File: src/rtl/video_timing_monitor.sv
`default_nettype none
// ============================================================================
// Module      : video_timing_monitor
// Description : Receive-side checker for display timing strobes. Measures
//               line and frame geometry, declares lock after LOCK_FRAMES
//               consecutive good frames, and emits active-pixel coordinates.
// Ports       : pclk, rst (async, active-low)   clock / reset
//               hs, vs, hen, ven                 timing strobes in
//               lock, frame_ok, frame_bad        status
//               meas_htot/hact/vtot/vact         last measured geometry
//               pvalid, px, py                   active pixel coordinates
//               err_cnt                          bad-frame counter
// Options     : VTM_ERRCNT_EN - build the saturating bad-frame counter;
//               without it err_cnt is tied to 0.
// Revision    : 1.0 - initial release
// ============================================================================
module video_timing_monitor #(
  parameter int HTOT        = 1040,
  parameter int HACT        = 800,
  parameter int VTOT        = 666,
  parameter int VACT        = 600,
  parameter int LOCK_FRAMES = 2
) (
  input  logic        pclk,
  input  logic        rst,
  input  logic        hs,
  input  logic        vs,
  input  logic        hen,
  input  logic        ven,
  output logic        lock,
  output logic        frame_ok,
  output logic        frame_bad,
  output logic [10:0] meas_htot,
  output logic [10:0] meas_hact,
  output logic [9:0]  meas_vtot,
  output logic [9:0]  meas_vact,
  output logic        pvalid,
  output logic [10:0] px,
  output logic [9:0]  py,
  output logic [15:0] err_cnt
);

  localparam logic [11:0] c_htot        = 12'(HTOT);
  localparam logic [10:0] c_hact        = 11'(HACT);
  localparam logic [9:0]  c_vtot        = 10'(VTOT);
  localparam logic [9:0]  c_vact        = 10'(VACT);
  localparam logic [4:0]  c_lock_frames = 5'(LOCK_FRAMES);

  localparam logic [0:0] c_search = 1'b0;
  localparam logic [0:0] c_locked = 1'b1;

  logic        hs_dly_q, hs_dly_d, vs_dly_q, vs_dly_d;
  logic        hs_seen_q, hs_seen_d, vs_seen_q, vs_seen_d;
  logic [10:0] hcnt_q, hcnt_d, hact_cnt_q, hact_cnt_d;
  logic [9:0]  lcnt_q, lcnt_d, vact_cnt_q, vact_cnt_d;
  logic        line_err_q, line_err_d;
  logic        frame_ok_q, frame_ok_d, frame_bad_q, frame_bad_d;
  logic [10:0] meas_htot_q, meas_htot_d, meas_hact_q, meas_hact_d;
  logic [9:0]  meas_vtot_q, meas_vtot_d, meas_vact_q, meas_vact_d;
  logic        pvalid_q, pvalid_d;
  logic [10:0] px_q, px_d;
  logic [9:0]  py_q, py_d;
  logic [0:0]  state_q, state_d;
  logic [3:0]  good_cnt_q, good_cnt_d;
  logic        lock_w;

  logic        w_hs_rise, w_vs_rise, w_line_evt, w_frame_evt;
  logic        w_hact_nz, w_line_bad, w_err_acc, w_frame_good;
  logic [9:0]  w_lcnt_inc, w_vact_inc;

  // Datapath: edge detect, line/frame measurement, coordinates.
  always_comb begin
    w_hs_rise   = hs & ~hs_dly_q;
    w_vs_rise   = vs & ~vs_dly_q;
    w_line_evt  = w_hs_rise & hs_seen_q;
    w_frame_evt = w_vs_rise & vs_seen_q;
    w_hact_nz   = (hact_cnt_q != 11'd0);
    w_line_bad  = (({1'b0, hcnt_q} + 12'd1) != c_htot) ||
                  (w_hact_nz && (hact_cnt_q != c_hact));

    // The closing line is folded into the frame totals before the frame
    // is judged, so a coincident hs/vs rise counts the line first.
    w_lcnt_inc   = (w_line_evt && (lcnt_q != 10'h3FF)) ? lcnt_q + 10'd1 : lcnt_q;
    w_vact_inc   = (w_line_evt && w_hact_nz) ? vact_cnt_q + 10'd1 : vact_cnt_q;
    w_err_acc    = line_err_q | (w_line_evt & w_line_bad);
    w_frame_good = ~w_err_acc && (w_lcnt_inc == c_vtot) && (w_vact_inc == c_vact);

    hs_dly_d   = hs;
    vs_dly_d   = vs;
    hs_seen_d  = hs_seen_q | w_hs_rise;
    vs_seen_d  = vs_seen_q;
    hcnt_d     = w_hs_rise ? 11'd0 :
                 ((hcnt_q == 11'h7FF) ? hcnt_q : hcnt_q + 11'd1);
    hact_cnt_d = (w_hs_rise ? 11'd0 : hact_cnt_q) + {10'd0, hen & ven};
    lcnt_d     = w_lcnt_inc;
    vact_cnt_d = w_vact_inc;
    line_err_d = w_err_acc;

    meas_htot_d = w_line_evt ? hcnt_q + 11'd1 : meas_htot_q;
    meas_hact_d = (w_line_evt && w_hact_nz) ? hact_cnt_q : meas_hact_q;
    meas_vtot_d = w_frame_evt ? w_lcnt_inc : meas_vtot_q;
    meas_vact_d = w_frame_evt ? w_vact_inc : meas_vact_q;
    frame_ok_d  = w_frame_evt & w_frame_good;
    frame_bad_d = w_frame_evt & ~w_frame_good;

    // Any vs rise starts a new frame; the first one only arms evaluation.
    if (w_vs_rise) begin
      lcnt_d     = 10'd0;
      vact_cnt_d = 10'd0;
      line_err_d = 1'b0;
      vs_seen_d  = 1'b1;
    end

    // Active-line counter doubles as the line coordinate.
    pvalid_d = hen & ven & lock_w;
    px_d     = w_hs_rise ? 11'd0 : hact_cnt_q;
    py_d     = vact_cnt_d;
  end

  // Lock FSM: next-state logic.
  always_comb begin
    state_d    = state_q;
    good_cnt_d = good_cnt_q;
    case (state_q)
      c_search: begin
        if (frame_bad_q) begin
          good_cnt_d = 4'd0;
        end else if (frame_ok_q) begin
          if (({1'b0, good_cnt_q} + 5'd1) >= c_lock_frames) begin
            state_d    = c_locked;
            good_cnt_d = 4'd0;
          end else begin
            good_cnt_d = good_cnt_q + 4'd1;
          end
        end
      end
      c_locked: begin
        // Overrunning VTOT means vs went missing; drop without waiting.
        if (frame_bad_q || (lcnt_q > c_vtot)) begin
          state_d    = c_search;
          good_cnt_d = 4'd0;
        end
      end
      default: begin
        state_d    = c_search;
        good_cnt_d = 4'd0;
      end
    endcase
  end

  // Lock FSM: output decode.
  always_comb begin
    lock_w = (state_q == c_locked);
  end

  // State register.
  always_ff @(posedge pclk or negedge rst) begin
    if (!rst) begin
      hs_dly_q    <= 1'b0;
      vs_dly_q    <= 1'b0;
      hs_seen_q   <= 1'b0;
      vs_seen_q   <= 1'b0;
      hcnt_q      <= 11'd0;
      hact_cnt_q  <= 11'd0;
      lcnt_q      <= 10'd0;
      vact_cnt_q  <= 10'd0;
      line_err_q  <= 1'b0;
      frame_ok_q  <= 1'b0;
      frame_bad_q <= 1'b0;
      meas_htot_q <= 11'd0;
      meas_hact_q <= 11'd0;
      meas_vtot_q <= 10'd0;
      meas_vact_q <= 10'd0;
      pvalid_q    <= 1'b0;
      px_q        <= 11'd0;
      py_q        <= 10'd0;
      state_q     <= c_search;
      good_cnt_q  <= 4'd0;
    end else begin
      hs_dly_q    <= hs_dly_d;
      vs_dly_q    <= vs_dly_d;
      hs_seen_q   <= hs_seen_d;
      vs_seen_q   <= vs_seen_d;
      hcnt_q      <= hcnt_d;
      hact_cnt_q  <= hact_cnt_d;
      lcnt_q      <= lcnt_d;
      vact_cnt_q  <= vact_cnt_d;
      line_err_q  <= line_err_d;
      frame_ok_q  <= frame_ok_d;
      frame_bad_q <= frame_bad_d;
      meas_htot_q <= meas_htot_d;
      meas_hact_q <= meas_hact_d;
      meas_vtot_q <= meas_vtot_d;
      meas_vact_q <= meas_vact_d;
      pvalid_q    <= pvalid_d;
      px_q        <= px_d;
      py_q        <= py_d;
      state_q     <= state_d;
      good_cnt_q  <= good_cnt_d;
    end
  end

`ifdef VTM_ERRCNT_EN
  logic [15:0] err_cnt_q, err_cnt_d;

  always_comb begin
    err_cnt_d = err_cnt_q;
    if (frame_bad_d && (err_cnt_q != 16'hFFFF)) begin
      err_cnt_d = err_cnt_q + 16'd1;
    end
  end

  always_ff @(posedge pclk or negedge rst) begin
    if (!rst) begin
      err_cnt_q <= 16'd0;
    end else begin
      err_cnt_q <= err_cnt_d;
    end
  end

  assign err_cnt = err_cnt_q;
`else
  assign err_cnt = 16'd0;
`endif

  assign lock      = lock_w;
  assign frame_ok  = frame_ok_q;
  assign frame_bad = frame_bad_q;
  assign meas_htot = meas_htot_q;
  assign meas_hact = meas_hact_q;
  assign meas_vtot = meas_vtot_q;
  assign meas_vact = meas_vact_q;
  assign pvalid    = pvalid_q;
  assign px        = px_q;
  assign py        = py_q;

endmodule
`default_nettype wire

File: config.mk
export PLATFORM = asap7
export DESIGN_NAME = video_timing_monitor
export DESIGN_NICKNAME = d
export VERILOG_FILES = /design/src/rtl/video_timing_monitor.sv
export SDC_FILE = /design/constraint.sdc
export NUM_CORES = 1
export LEC_CHECK = 0
export ABC_AREA = 0
export BUFFER_PORTS_ARGS = -buffer_cell BUFx2_ASAP7_75t_R
export CORE_ASPECT_RATIO = 0.5
export CORE_MARGIN = 1
export CORE_UTILIZATION = 52
export CORNER = TC
export DETAILED_ROUTE_END_ITERATION = 8
export PLACE_DENSITY = 0.77
export REMOVE_ABC_BUFFERS = 1
export SLEW_MARGIN = 20
export SYNTH_ARGS = -nofsm -noshare
export SYNTH_HDL_FRONTEND = slang
export SYNTH_SLANG_ARGS = --single-unit
File: constraint.sdc
# times in ps, capacitances in fF
create_clock -name pclk -period 330 [get_ports pclk]
set_input_delay 16.5 -clock pclk [delete_from_list [all_inputs] [get_ports pclk]]
set_output_delay 16.5 -clock pclk [all_outputs]
set_load 0.5 [all_outputs]
* Yosys cells after proc, flatten, opt, wreduce, memory -nomap -nowiden
Index checks and enable logic that the tools add are counted.
** Word-level totals
- Flip-flop bits (word level) :: 108
- Input bits :: 6
- Logic and storage cells :: 80
- Output and inout port bits :: 83
** Cells by class
- $add $sub $neg :: 7
- Multiplexer cells :: 18
- Bitwise gates (word level) :: 16
- $lt $le $gt $ge :: 2
- Equal/unequal tests :: 9
- Reduce and logical (&&, ||, !) cells :: 9
** Operator list (number)
- 2-to-1 mux 10 bit :: 4
- 2-to-1 mux 11 bit :: 3
- adder 10 x 1 -> 10 bit, second input constant :: 2
- == test 10 bit, second input constant :: 2
- 2-to-1 mux 4 bit :: 4
- adder 11 x 1 -> 12 bit, second input constant :: 1
- != test 12 x 11 -> 1 bit, second input constant :: 1
- adder 11 x 1 -> 11 bit :: 1
- adder 11 x 1 -> 11 bit, second input constant :: 1
- == test 11 bit, second input constant :: 1
- != test 11 x 10 -> 1 bit, second input constant :: 1
- nonzero test 11 bit :: 1
- > comparator 10 bit, second input constant :: 1
- != test 10 bit, second input constant :: 1
- bitwise AND 1 bit :: 9
- case mux 4 bit (2 select lines) :: 1
- adder 4 x 1 -> 5 bit, second input constant :: 1
- greater-or-equal comparator 5 x 2 -> 1 bit, second input constant :: 1
- logical AND 1 bit :: 5
- 2-to-1 mux 1 bit :: 5
- NOT 1 bit :: 5
- adder 4 x 1 -> 4 bit, second input constant :: 1
- != test 3 bit, second input constant :: 1
- logical OR 1 bit :: 2
- 5 further kinds :: 6

* Logic depth before layout (Yosys ltp)
Gate-level depths: netlist of run 1.
- Depth after elaboration :: 10
- Depth in mapped cells :: 7
- Depth with buffers taken out :: 6

* Worst setup path before layout of run 1
OpenSTA, ideal clock, no wires.
- Kind :: register -> register
- Start point :: register lcnt_q[0]
- End point :: register frame_ok_q (netlist: frame_ok)
- Library setup time :: 26.9 ps
- Required time :: 303.1 ps
- Period minus slack after synthesis :: 347.0 ps
- Path buffers :: 1
- Cell stages (with the launch flop) :: 8
- Data arrival time :: 320.1 ps
- Slack :: -17.0 ps
- Cell sequence :: DFFASRHQNx1 -> BUFx6f -> OR5x1 -> OR5x1 -> OA21x2 -> AO221x1 -> OR4x1 -> NOR3x1
** On the way
- Longest elaborated chain between the ends :: 7
- Elaborated cells between the ends (all ways) :: 8
- Those cells by class :: 1 x add/sub; 2 x eq/ne; 1 x mux; 1 x bitwise; 3 x reduce/logical
** RTL lines
- from (decl) :: line 55 : logic [9:0] lcnt_q, lcnt_d, vact_cnt_q, vact_cnt_d;
- from (signal assigned) :: line 186 : lcnt_q <= lcnt_d;
- parallel branches: the longest is 2 deep, another holds adder 10 x 1 -> 10 bit
- 2-to-1 mux 10 bit (*) :: line 83 : w_lcnt_inc = (w_line_evt && (lcnt_q != 10'h3FF)) ? lcnt_q + 10'd1 : lcnt_q;
- == test 10 bit (*) :: line 86 : w_frame_good = ~w_err_acc && (w_lcnt_inc == c_vtot) && (w_vact_inc == c_vact);
- logical AND 1 bit (*) (2 in a row) :: line 86
- bitwise AND 1 bit (*) :: line 103 : frame_ok_d = w_frame_evt & w_frame_good;
- named net frame_ok_d :: line 57 : logic frame_ok_q, frame_ok_d, frame_bad_q, frame_bad_d;
- to (signal assigned) :: line 189 : frame_ok_q <= frame_ok_d;
- to (decl) :: line 57
Mark *: on every way through the listed nets, which the timed path passes.
A chain may end at the register's enable or synchronous reset.

* Final worst setup path of run 1
- Start point :: register lcnt_q[4]
- End point :: register frame_ok_q (netlist: frame_ok)
Same word-level chain as after synthesis.

==> impl_summary.txt, run 1 <==
----------------------------------------------------
[Detailed routing]
  Drt initial violations ... between 100 and 150
  First-pass iteration count of the detailed router ... 4
  DRC viols ... 0
  Wire length after detailed routing ... approximately 1400 um
  Residual antenna-violating net count after detailed routing ... 0
  Number of vias after detailed routing ... 5,214
  Final routed wire length divided by cell count ... between 1.5 and 2 um
  Vias per inst ... ~6.5

[CTS]
  Maximum buffer depth of the clock tree ... 2
  Clock tree root buffer cell ... BUFx4
  Worst-path clk slew ... around 30 ps
  Clock Sink Count ... about 110
  Clock tree from TritonCTS ... built
  Source-to-sink clock delay at the later pin of the worst-skew pair ... slightly below 70 ps
  CTS Buf Count ... 9
  Htree depth ... 3

[Timing]
  Max-slew violation count ... 0
  Final setup fails ... 0
  Max-Slew Margin vs Limit ... 54.27%
  Fmax ... 3076 MHz
  Worst setup skew after layout ... 5.404 ps
  Final critical-path share of the clock period ... between 90% and 100%
  Post-layout min period ... ~330 ps
  Endpoints failing hold ... 0
  Transition at the pin with the smallest max-transition slack ... ~150 ps
  Hold Slack ... 3.657 ps

[Worst hold path]
  Hold EP ... hs_dly_q
  Hold Path Origin ... hs
  Class of the tightest hold or removal check ... input pin to register
  Hold Path Depth ... 4

[Worst setup path]
  Beginning of the worst register-to-register path ... lcnt_q[4]
  Startpoint type of the worst setup path ... register
  WP data required ... 377 ps
  Register-to-register path setup slack ... approximately 4.8 ps
  Reg2Reg Capture Point ... frame_ok
  Worst-path maximum fanout ... 5
  Endpoint arrival time on the critical path ... about 370 ps
  Endpoint class of the critical path ... register
  Critical path class ... register to register
  FF-to-FF path depth ... 6

[Cells and area]
  FILL cells ... around 740
  Layout cell share with drive strength beyond 1 ... between 30% and 40%
  Sequential cell area ... roughly 40 um^2
  Synthesis-to-layout area growth ... 20.92%
  Number of inserted diodes ... 0
  Multi-input gate area ... between 20 and 30 um^2
  Net count, final ... about 740

[Floorplanning]
  I/O pin cnt ... between 80 and 90
  Die height ... between 10 and 15 um
  Die Outline Area ... 201.7 um^2
  DIE WIDTH ... about 19 um
  Effective utilization at floorplan ... 53.28%
  Core Rows ... 31
  Total core area ... between 100 and 150 um^2

[Synth]
  Largest cells by area after synthesis ... DFFASRHQNx1, AND2x2, INVx1
  #FFs+latches synth ... approximately 110
  Netlist area before placement ... ~76 um^2
  Number of distinct standard cells referenced by the synthesized netlist ... 33
  Avg Inst Size Synth ... 0.1480 um^2
  Yosys top cell by area ... DFFASRHQNx1
  Synthesized instance count ... a little over 500
  Count of warnings emitted by yosys ... 1
  Share of Yosys cell area claimed by the top area cell type ... between 50% and 60%
  Share of synthesized area occupied by flip-flops and latches ... a little over half

[Power]
  Sw Share ... between 30% and 40%
  Cell Pwr Density ... 8388 nW/um^2
  Sw power ... around 0.25 mW
  Worst IR drop on VDD ... 3.003 mV
  Comb pwr share ... between 20% and 30%
  Leakage power of the design ... ~70 nW
  Proportion of power drawn by the clock network ... ~28%
  Power, Total ... about 0.77 mW
  Internal power consumption ... 0.5217 mW
  Sequential Power Share ... between 40% and 50%

[GRT]
  GRT Residual Overflow ... 0
  Wire length of the first global-routing pass ... about 2300 um
  Maximum number of pins on one net before global-route repair ... around 110
  Via count of the first global-routing pass ... ~4,900
  Tot GR Track Use ... 8.721%

[Place]
  Count of input and output buffers ... 72
  RePlAce Congestion ... roughly 0.63
  DPL Wire Length ... 1026 um

[Job]
  Max capacitance violation total ... 0

[Status]
  Status ... completed

----------------------------------------------------
[layout by cell type (no fill, tap or decap)]
cell	netlist	layout
AND2x2	53	53
AND3x1	20	20
AND4x1	5	5
AND5x1	4	4
AO211x2	1	1
AO21x1	38	38
AO221x1	1	1
AO22x1	1	1
AO31x2	1	1
AOI21x1	1	1
AOI221x1	1	1
AOI22x1	3	3
BUFx10	0	2
BUFx2	36	84
BUFx3	1	39
BUFx4	0	9
BUFx6f	1	1
BUFx8	0	3
DFFASRHQNx1	105	105
INVx1	78	78
INVx6	0	2
NAND2x1	25	25
NAND3x1	1	1
NOR2x1	24	24
NOR3x1	6	6
OA211x2	3	3
OA21x2	22	22
OA31x2	2	2
OAI21x1	8	8
OR2x2	4	4
OR3x1	24	24
OR4x1	13	13
OR5x1	5	5
TIEHIx1	1	105
TIELOx1	1	16
XNOR2x2	19	19
XOR2x2	6	6
[state kept, by name, indices dropped and copies added, names as in the netlist, 10 cells and up]
name        count
hcnt_q         11
meas_hact      11
py             10
lcnt_q         10
px             11
meas_vtot      10
meas_htot      11
hact_cnt_q     11
meas_vact      10
[per-stage QoR]
step	area (um^2)	TNS, ps	util, %	setup WS [ps]	std cells
after global placement	88.95	0	62.28	5.195	767
after detailed placement	88.95	0	62.28	2.203	767
after floorplan	78.44	-78.98	-	-26.84	595
after global routing	92.01	-0.4581	64.42	-0.4581	797
after CTS	91.71	0	64.21	1.664	794
final	92.01	0	64.42	4.850	797
[power by group through the flow]
stage | combinational, mW | sequential [mW] | clock (mW)
2_1_floorplan | 0.131 | 0.345 | 0
3_3_place_gp | 0.216 | 0.338 | 0
3_5_place_dp | 0.218 | 0.338 | 0
4_1_cts | 0.221 | 0.330 | 0.223
5_1_grt | 0.235 | 0.332 | 0.233
6_report | 0.221 | 0.330 | 0.220
[Yosys cell counts]
library cell	n
DFFASRHQNx1	105
INVx1	78
AND2x2	53
AO21x1	38
BUFx2	36
NAND2x1	25
NOR2x1	24
OR3x1	24
OA21x2	22
AND3x1	20
XNOR2x2	19
OR4x1	13
OAI21x1	8
NOR3x1	6
XOR2x2	6
AND4x1	5
OR5x1	5
AND5x1	4
OR2x2	4
AOI22x1	3
OA211x2	3
OA31x2	2
AO211x2	1
AO221x1	1
AO22x1	1
AO31x2	1
AOI21x1	1
AOI221x1	1
BUFx3	1
BUFx6f	1
NAND3x1	1
TIEHIx1	1
TIELOx1	1
[critical path, stage by stage, from the launching register on]
cell and delay [ps]:
DFFASRHQNx1 64, OR5x1 64, OR4x1 47, OR3x1 37, AO211x2 26, OR5x1 53, NOR3x1 16
[how the worst max path moves through the flow]
stage	from	to	slack (ps)	cells past startpoint
after floorplan	lcnt_q[0]	frame_ok	-27	6
after global placement	lcnt_q[4]	frame_ok	5	6
after detailed placement	lcnt_q[0]	frame_ok	2	6
after CTS	lcnt_q[0]	frame_ok	2	6
after global routing	lcnt_q[4]	frame_ok	-0.5	6
final	lcnt_q[4]	frame_ok	5	6
[cell type report]
class	instances	area share, %
tie	121	5.752
clock inverter	2	0.2535
inverter	78	3.708
timing repair buffer	125	10.74
sequential	105	43.26
clock buffer	13	1.791
tap	62	1.965
multi-input combinational	291	32.53
[routing by layer]
metal / up-vias / routed length (um) / GRT usage (%) / share of wire (%)
M5: 0 / 50 / 2.617 / 3.6
M7: - / 0 / 0 / 0
M4: 58 / 160 / 3.302 / 11
M2: 2868 / 542 / 19.82 / 39
M1: 1950 / - / - / -
M3: 338 / 648 / 17.10 / 46
M6: 0 / 0 / 0 / 0
[cell families (layout without fill, tap and decap cells)]
| family | after synthesis | count (layout) | share of synthesized area [%] |
|---|---|---|---|
| flops | 105 | 105 | 52.31 |
| buf+inv | 116 | 218 | 8.239 |
| xor+xnor | 25 | 25 | 5.269 |
| other cells | 2 | 121 | 0.1150 |
| compound gates | 82 | 82 | 11.55 |
| simple gates | 184 | 184 | 22.51 |
[what timing repair did]
item,CTS,global route
resized for setup,0,1
hold buffers,12,1
endpoints found under the hold margin,115,2
setup buffers,0,2
setup endpoints to repair,0,2
Note: power is estimated with default switching activity, not from simulation.
==> run 2, diff against run 1 <==
--- a/config.mk
+++ b/config.mk
@@ -9,10 +9,11 @@
 export BUFFER_PORTS_ARGS = -buffer_cell BUFx2_ASAP7_75t_R
 export CORE_ASPECT_RATIO = 0.5
 export CORE_MARGIN = 1
-export CORE_UTILIZATION = 52
+export CORE_UTILIZATION = 57
 export CORNER = TC
+export CTS_BUF_LIST = BUFx16f_ASAP7_75t_R
 export DETAILED_ROUTE_END_ITERATION = 8
-export PLACE_DENSITY = 0.77
+export PLACE_DENSITY = 0.8
 export REMOVE_ABC_BUFFERS = 1
 export SLEW_MARGIN = 20
 export SYNTH_ARGS = -nofsm -noshare
==> constraint.sdc (replaced) <==
# times in ps, capacitances in fF
create_clock -name pclk -period 310 [get_ports pclk]
set_input_delay 15.5 -clock pclk [delete_from_list [all_inputs] [get_ports pclk]]
set_output_delay 15.5 -clock pclk [all_outputs]
set_load 0.5 [all_outputs]
==> run 2 against run 1 <==
Compared with the run above:
- the run now ends with setup timing unresolved
- count of clock-buffer cells in the layout shrank 4
- fmax up 3.1%
- cell count is 1.3% higher
- worst setup slack got worse by 10 ps
- clock power is 65% higher
- non-clock buffer count up 14
- die area fell by 7.5%
- first-iteration DRC count down 32%
- combinational power increased by 10%
- power increased by 24%
- flip-flop and latch count unchanged
- largest power group is now the clock network
==> impl_summary.txt, run 2 (synthesized netlist as in run 1, its figures left out) <==
----------------------------------------------------
[Status]
  Status ... complete, but fails checks (was completed)
  Failing checks ... setup timing

[Cells and area]
  Layout cell share with drive strength beyond 1 ... 35.65% (was 34.15%)
  FILL cells ... 661 (was 743)
  Final core utilization ... 74.33% (was 64.42%)
  Top library cells by usage in the layout, fill and taps aside ... DFFASRHQNx1, TIEHIx1, INVx1, BUFx2, BUFx3 (was DFFASRHQNx1, TIEHIx1, BUFx2, INVx1, AND2x2)
  Post-layout instance count excluding filler cells ... 807 (was 797)
  Number of inserted diodes ... 0 (unchanged)
  Synthesis-to-layout area growth ... 24.74% (was 20.92%)
  Net count, final ... 751 (was 737)

[Worst setup path]
  Startpoint type of the worst setup path ... register (unchanged)
  Register-to-register path setup slack ... -5 ps (was 5 ps)
  Worst-path maximum fanout ... 4 (was 5)
  Library cell contributing the largest single delay on the critical path ... DFFASRHQNx1 (unchanged)
  FF-to-FF path depth ... 8 (was 6)
  Critical path class ... register to register (unchanged)
  Reg2Reg Capture Point ... frame_ok (unchanged)
  Endpoint arrival time on the critical path ... 343 ps (was 372 ps)
  Critical path cell sequence ... BUFx3 -> BUFx3 -> OR2x2 -> OR4x1 -> OR3x1 -> AO221x1 -> OR4x1 -> NOR3x1 (was OR5x1 -> OR4x1 -> OR3x1 -> AO211x2 -> OR5x1 -> NOR3x1)
  Beginning of the worst register-to-register path ... lcnt_q[4] (unchanged)
  Max incr delay on CP ... 61 ps (was 64 ps)
  WP data required ... 338 ps (was 377 ps)
  Endpoint class of the critical path ... register (unchanged)

[Detailed routing]
  First-pass iteration count of the detailed router ... 2 (was 4)
  Drt initial violations ... 90 (was 132)
  Wire length after detailed routing ... 1462 um (was 1403 um)
  Residual antenna-violating net count after detailed routing ... 0 (unchanged)
  DRC viols ... 0 (unchanged)
  Vias per inst ... 6.628 (was 6.542)
  Number of vias after detailed routing ... 5,349 (was 5,214)
  Final routed wire length divided by cell count ... 1.812 um (was 1.760 um)

[Floorplanning]
  I/O pin cnt ... 89 (unchanged)
  Die height ... 10.17 um (was 10.55 um)
  Core Rows ... 29 (was 31)
  Die Outline Area ... 186.5 um^2 (was 201.7 um^2)
  DIE WIDTH ... 18.34 um (was 19.11 um)
  Effective utilization at floorplan ... 59.59% (was 53.28%)
  Total core area ... 127.7 um^2 (was 142.8 um^2)

[Place]
  Placed cell count ... 781 (was 767)
  DPL Wire Length ... 1067 um (was 1026 um)
  RePlAce Congestion ... 0.6263 (was 0.6308)
  Minimum setup slack after placement ... -9.447 ps (was 2.203 ps)
  Count of input and output buffers ... 72 (unchanged)

[CTS]
  Clock tree root buffer cell ... BUFx16f (was BUFx4)
  Worst-path clk slew ... 13 ps (was 29 ps)
  Htree depth ... 3 (unchanged)
  Source-to-sink clock delay at the later pin of the worst-skew pair ... 49 ps (was 67 ps)
  Maximum buffer depth of the clock tree ... 2 (unchanged)
  CTS Buf Count ... 9 (unchanged)
  Clock Sink Count ... 105 (unchanged)
  Clock tree from TritonCTS ... built (unchanged)

[Timing]
  Final critical-path share of the clock period ... 101.8% (was 98.53%)
  Unrepaired setup endpoints after global routing ... true
  Endpoints failing hold ... 0 (unchanged)
  Post-layout min period ... 315.4 ps (was 325.2 ps)
  Final setup fails ... 2 (was 0)
  Fmax ... 3170 MHz (was 3076 MHz)
  Worst setup skew after layout ... 4.422 ps (was 5.404 ps)
  Max-Slew Margin vs Limit ... 56.97% (was 54.27%)
  Max-slew violation count ... 0 (unchanged)
  Crit path setup slack, layout ... -5.426 ps (was 4.850 ps)
  Transition at the pin with the smallest max-transition slack ... 137.7 ps (was 146.3 ps)

[Job]
  Max capacitance violation total ... 0 (unchanged)

[Power]
  Cell Pwr Density ... 10,120 nW/um^2 (was 8388 nW/um^2)
  Worst IR drop on VDD ... 7.146 mV (was 3.003 mV)
  Leakage power of the design ... 76.97 nW (was 70.35 nW)
  Power, Total ... 0.9604 mW (was 0.7718 mW)

[GRT]
  Tot GR Track Use ... 9.718% (was 8.721%)
  Maximum number of pins on one net before global-route repair ... 40 (was 106)
  GRT Residual Overflow ... 0 (unchanged)
  Via count of the first global-routing pass ... 4,965 (was 4,927)
  Wire length of the first global-routing pass ... 2322 um (was 2272 um)

[Worst hold path]
  Hold EP ... vs_dly_q (was hs_dly_q)
  Class of the tightest hold or removal check ... input pin to register (unchanged)
  Hold Path Depth ... 3 (was 4)
  Hold Path Origin ... vs (was hs)

----------------------------------------------------
-- run 2: cell types whose count changed in the layout (fill, tap and decap cells not counted), moves of 2 or more --
cell | before | now
BUFx8 | 3 | 0
BUFx2 | 84 | 78
BUFx10 | 2 | 0
INVx2 | 0 | 4
BUFx4 | 9 | 0
BUFx16f | 0 | 9
BUFx3 | 39 | 55
BUFx6f | 1 | 6
-- run 2: how the worst max path moves through the flow --
stage | start | end
final | lcnt_q[4] | frame_ok
after global routing | lcnt_q[4] | frame_ok
after global placement | lcnt_q[4] | frame_ok
after floorplan | lcnt_q[0] | frame_ok
after CTS | lcnt_q[3] | frame_ok
after detailed placement | lcnt_q[0] | frame_ok
-- run 2: area by class of cell --
class | count | area [um^2] | share of cell area, %
Timing Repair Buffer | 139 | 11.37 | 11.98
Tie cell | 121 | 5.293 | 5.576
Inverter | 78 | 3.412 | 3.594
Clock buffer | 9 | 2.887 | 3.041
Tap cell | 58 | 1.691 | 1.782
Sequential cell | 105 | 39.80 | 41.94
Clock inverter | 6 | 0.4520 | 0.4762
Multi-Input combinational cell | 291 | 30.01 | 31.61
-- run 2: what timing repair did --
item,in CTS,in global routing
endpoints found under the hold margin,42,0
endpoints found under the setup margin,2,4
setup buffers,2,2
pin swaps,7,10
hold buffers,7,0
gates cloned,0,0
gates resized for setup,1,2
-- run 2: metrics by stage --
step           hold slack (ps)  cell area, um^2  TNS [ps]
4_1_cts                  3.891            94.62    -12.69
5_1_grt                  4.109            94.92    -25.75
3_5_place_dp             24.29            90.59    -10.72
3_3_place_gp             23.89            90.59    -4.772
6_report                 5.682            94.92    -8.179
2_1_floorplan           -5.663            78.44    -159.0
-- run 2: report_power, final --
group          internal, mW  total [mW]  switching, mW
clock network         0.207       0.362          0.155
registers             0.334       0.355         0.0211
logic                 0.127       0.243          0.116
-- run 2: critical path, delay by kind of cell (launching register included) --
family,cells,cell delay (ps)
flip-flops,1,61
AND/OR/NAND/NOR,5,157
AO/OA/AOI/OAI,1,32
buffers and inverters,2,44
-- run 2: routing by layer --
layer / GRT usage (%) / vias up / routed length [um]
M7: 0 / - / 0
M6: 0 / 0 / 0
M5: 2.686 / 0 / 47
M4: 3.619 / 56 / 180
M3: 19.71 / 371 / 697
M2: 21.65 / 2944 / 536
M1: - / 1978 / -
==> run 3, diff against run 2 <==
--- a/config.mk
+++ b/config.mk
@@ -15,6 +15,7 @@
 export DETAILED_ROUTE_END_ITERATION = 8
 export PLACE_DENSITY = 0.8
 export REMOVE_ABC_BUFFERS = 1
+export SKIP_CTS_REPAIR_TIMING = 1
 export SLEW_MARGIN = 20
 export SYNTH_ARGS = -nofsm -noshare
 export SYNTH_HDL_FRONTEND = slang
==> run 3 against run 2 <==
Compared with the run above:
- the flow still finishes with violations (setup timing)
- power is essentially flat
- flip-flop and latch count is the same
- sequential share of layout area up 0.15 points
- sequential power hardly changed
- register-to-register slack about the same
- via count fell by 0.64%
- die area did not move
- cell count is 0.37% lower
- critical endpoint unchanged
- largest cell class unchanged
==> impl_summary.txt, run 3 (synthesized netlist as in run 1, its figures left out) <==
----------------------------------------------------
[Status]
  Status ... complete, but fails checks (unchanged)
  Failing checks ... setup timing (unchanged)

[Power]
  Sw Share ... 30.54% (was 30.51%)
  Internal power consumption ... 0.6668 mW (was 0.6673 mW)
  Power, Total ... 0.9600 mW (was 0.9604 mW)
  Sequential Power Share ... 36.9% (about the same)
  Leakage power of the design ... 76.17 nW (was 76.97 nW)
  Proportion of power drawn by the clock network ... 37.8% (was 37.7%)
  Comb pwr share ... 25.2% (was 25.3%)
  Cell Pwr Density ... 10,150 nW/um^2 (was 10,120 nW/um^2)
  Sw power ... 0.2932 mW (was 0.2931 mW)
  Worst IR drop on VDD ... 7.166 mV (was 7.146 mV)

[CTS]
  Clock tree from TritonCTS ... built (unchanged)
  Htree depth ... 3 (unchanged)
  CTS Buf Count ... 9 (unchanged)
  Clock Sink Count ... 105 (unchanged)
  Maximum buffer depth of the clock tree ... 2 (unchanged)
  Worst-path clk slew ... 13 ps (about the same)
  Source-to-sink clock delay at the later pin of the worst-skew pair ... 49 ps (about the same)
  Clock tree root buffer cell ... BUFx16f (unchanged)

[Worst setup path]
  Endpoint class of the critical path ... register (unchanged)
  WP data required ... 338 ps (about the same)
  Max incr delay on CP ... 61 ps (about the same)
  Critical path class ... register to register (unchanged)
  Library cell contributing the largest single delay on the critical path ... OR5x1 (was DFFASRHQNx1)
  Cell type with the highest occurrence count on the critical path ... OR5x1
  Beginning of the worst register-to-register path ... lcnt_q[3] (was lcnt_q[4])
  Worst-path maximum fanout ... 4 (unchanged)
  FF-to-FF path depth ... 6 (was 8)
  Reg2Reg Capture Point ... frame_ok (unchanged)
  Critical path cell sequence ... OR5x1 -> OR4x1 -> OR3x1 -> AO211x2 -> OR5x1 -> NOR3x1 (was BUFx3 -> BUFx3 -> OR2x2 -> OR4x1 -> OR3x1 -> AO221x1 -> OR4x1 -> NOR3x1)
  Worst Setup SP ... lcnt_q[3] (was lcnt_q[4])
  Register-to-register path setup slack ... -6 ps (was -5 ps)
  Startpoint type of the worst setup path ... register (unchanged)
  Endpoint arrival time on the critical path ... 344 ps (was 343 ps)

[Cells and area]
  Layout cell share with drive strength beyond 1 ... 35.25% (was 35.65%)
  Post-layout instance count excluding filler cells ... 804 (was 807)
  Number of inserted diodes ... 0 (unchanged)
  FILL cells ... 666 (was 661)
  Synthesis-to-layout area growth ... 24.30% (was 24.74%)
  Net count, final ... 748 (was 751)
  Sequential cell area ... 39.80 um^2 (unchanged)
  Final std cell area, no fill ... 94.58 um^2 (was 94.92 um^2)
  Multi-input gate area ... 29.99 um^2 (was 30.01 um^2)
  Top library cells by usage in the layout, fill and taps aside ... DFFASRHQNx1, TIEHIx1, INVx1, BUFx2 (was DFFASRHQNx1, TIEHIx1, INVx1, BUFx2, BUFx3)
  Final core utilization ... 74.07% (was 74.33%)

[Timing]
  Crit path setup slack, layout ... -6.443 ps (was -5.426 ps)
  Hold Slack ... 5.369 ps (was 5.682 ps)
  Worst setup skew after layout ... 4.488 ps (was 4.422 ps)
  Final critical-path share of the clock period ... 102.1% (was 101.8%)
  Post-layout min period ... 316.4 ps (was 315.4 ps)
  Transition at the pin with the smallest max-transition slack ... 140.0 ps (was 137.7 ps)
  Max-Slew Margin vs Limit ... 56.25% (was 56.97%)
  Final setup fails ... 2 (unchanged)
  Unrepaired setup endpoints after global routing ... true (unchanged)
  Endpoints failing hold ... 0 (unchanged)
  Fmax ... 3160 MHz (was 3170 MHz)
  Max-slew violation count ... 0 (unchanged)

[Worst hold path]
  Hold Path Origin ... vs (unchanged)
  Class of the tightest hold or removal check ... input pin to register (unchanged)
  Hold EP ... vs_dly_q (unchanged)
  Hold Path Depth ... 3 (unchanged)

[GRT]
  M2 GRT Util ... 21.58% (was 21.65%)
  Tot GR Track Use ... 9.649% (was 9.718%)
  Wire length of the first global-routing pass ... 2305 um (was 2322 um)
  GR M3 Demand/Resource ... 19.44% (was 19.71%)
  Most Used Layer, Global Route ... M2 (unchanged)
  GRT Residual Overflow ... 0 (unchanged)
  Global-route M4 utilization ... 3.640% (was 3.619%)
  Maximum number of pins on one net before global-route repair ... 43 (was 40)
  Via count of the first global-routing pass ... 4,921 (was 4,965)

[Place]
  Placement-stage cell area ... 90.59 um^2 (unchanged)
  Count of input and output buffers ... 72 (unchanged)
  Placed cell count ... 781 (unchanged)
  DPL Wire Length ... 1067 um (unchanged)
  RePlAce Congestion ... 0.6263 (unchanged)

[Detailed routing]
  First-pass iteration count of the detailed router ... 4 (was 2)
  DRC viols ... 0 (unchanged)
  Vias per inst ... 6.611 (was 6.628)
  Final routed wire length divided by cell count ... 1.799 um (was 1.812 um)
  Wire length after detailed routing ... 1446 um (was 1462 um)
  Residual antenna-violating net count after detailed routing ... 0 (unchanged)
  Drt initial violations ... 115 (was 90)
  Number of vias after detailed routing ... 5,315 (was 5,349)

[Floorplanning]
  DIE WIDTH ... 18.34 um (unchanged)
  Core Rows ... 29 (unchanged)
  Die Outline Area ... 186.5 um^2 (unchanged)
  Die height ... 10.17 um (unchanged)
  Effective utilization at floorplan ... 59.59% (unchanged)
  I/O pin cnt ... 89 (unchanged)
  Total core area ... 127.7 um^2 (unchanged)

[Job]
  Max capacitance violation total ... 0 (unchanged)

----------------------------------------------------
## run 3: power by group through the flow
stage / Combinational (mW) / Clock, mW / Sequential, mW
detailed placement: 0.240 / 0 / 0.360
global placement: 0.238 / 0 / 0.359
finish: 0.242 / 0.363 / 0.355
floorplan: 0.140 / 0 / 0.367
global route: 0.256 / 0.378 / 0.357
CTS: 0.242 / 0.366 / 0.355
## run 3: through the flow
| step | worst slack (ps) | setup TNS [ps] |
|---|---|---|
| after floorplan | -46.84 | -159.0 |
| after global placement | -4.772 | -4.772 |
| after detailed placement | -9.447 | -10.72 |
| after CTS | -10.05 | -17.45 |
| after global routing | -13.32 | -23.80 |
| final | -6.443 | -10.39 |
## run 3: final cells by class
| type | instances | area share (%) |
|---|---|---|
| inverters | 78 | 3.607 |
| clock inverters | 6 | 0.4779 |
| multi-input cells | 291 | 31.71 |
| repair buffers | 136 | 11.68 |
| flip-flops and latches | 105 | 42.08 |
| tie cells | 121 | 5.596 |
| clock buffers | 9 | 3.052 |
| well taps | 58 | 1.788 |
## run 3: worst max path at each step
stage	to	slack (ps)	depth (start not counted)
3_5_place_dp	frame_ok	-9	6
4_1_cts	frame_ok	-10	6
3_3_place_gp	frame_ok	-5	6
5_1_grt	frame_ok	-13	6
2_1_floorplan	frame_ok	-47	6
6_report	frame_ok	-6	6
## run 3: layer usage
metal  routed length, um  vias up
M1                     -     1972
M2                   522     2914
M3                   688      366
M4                   185       61
M5                    48        2
M6                     0        0
M7                     0        -
## run 3: critical path: cells and delay by family, from the launching register on
family           cells  cell delay, ps
flip-flops           1              60
AO/OA/AOI/OAI        1              25
AND/OR/NAND/NOR      5             210
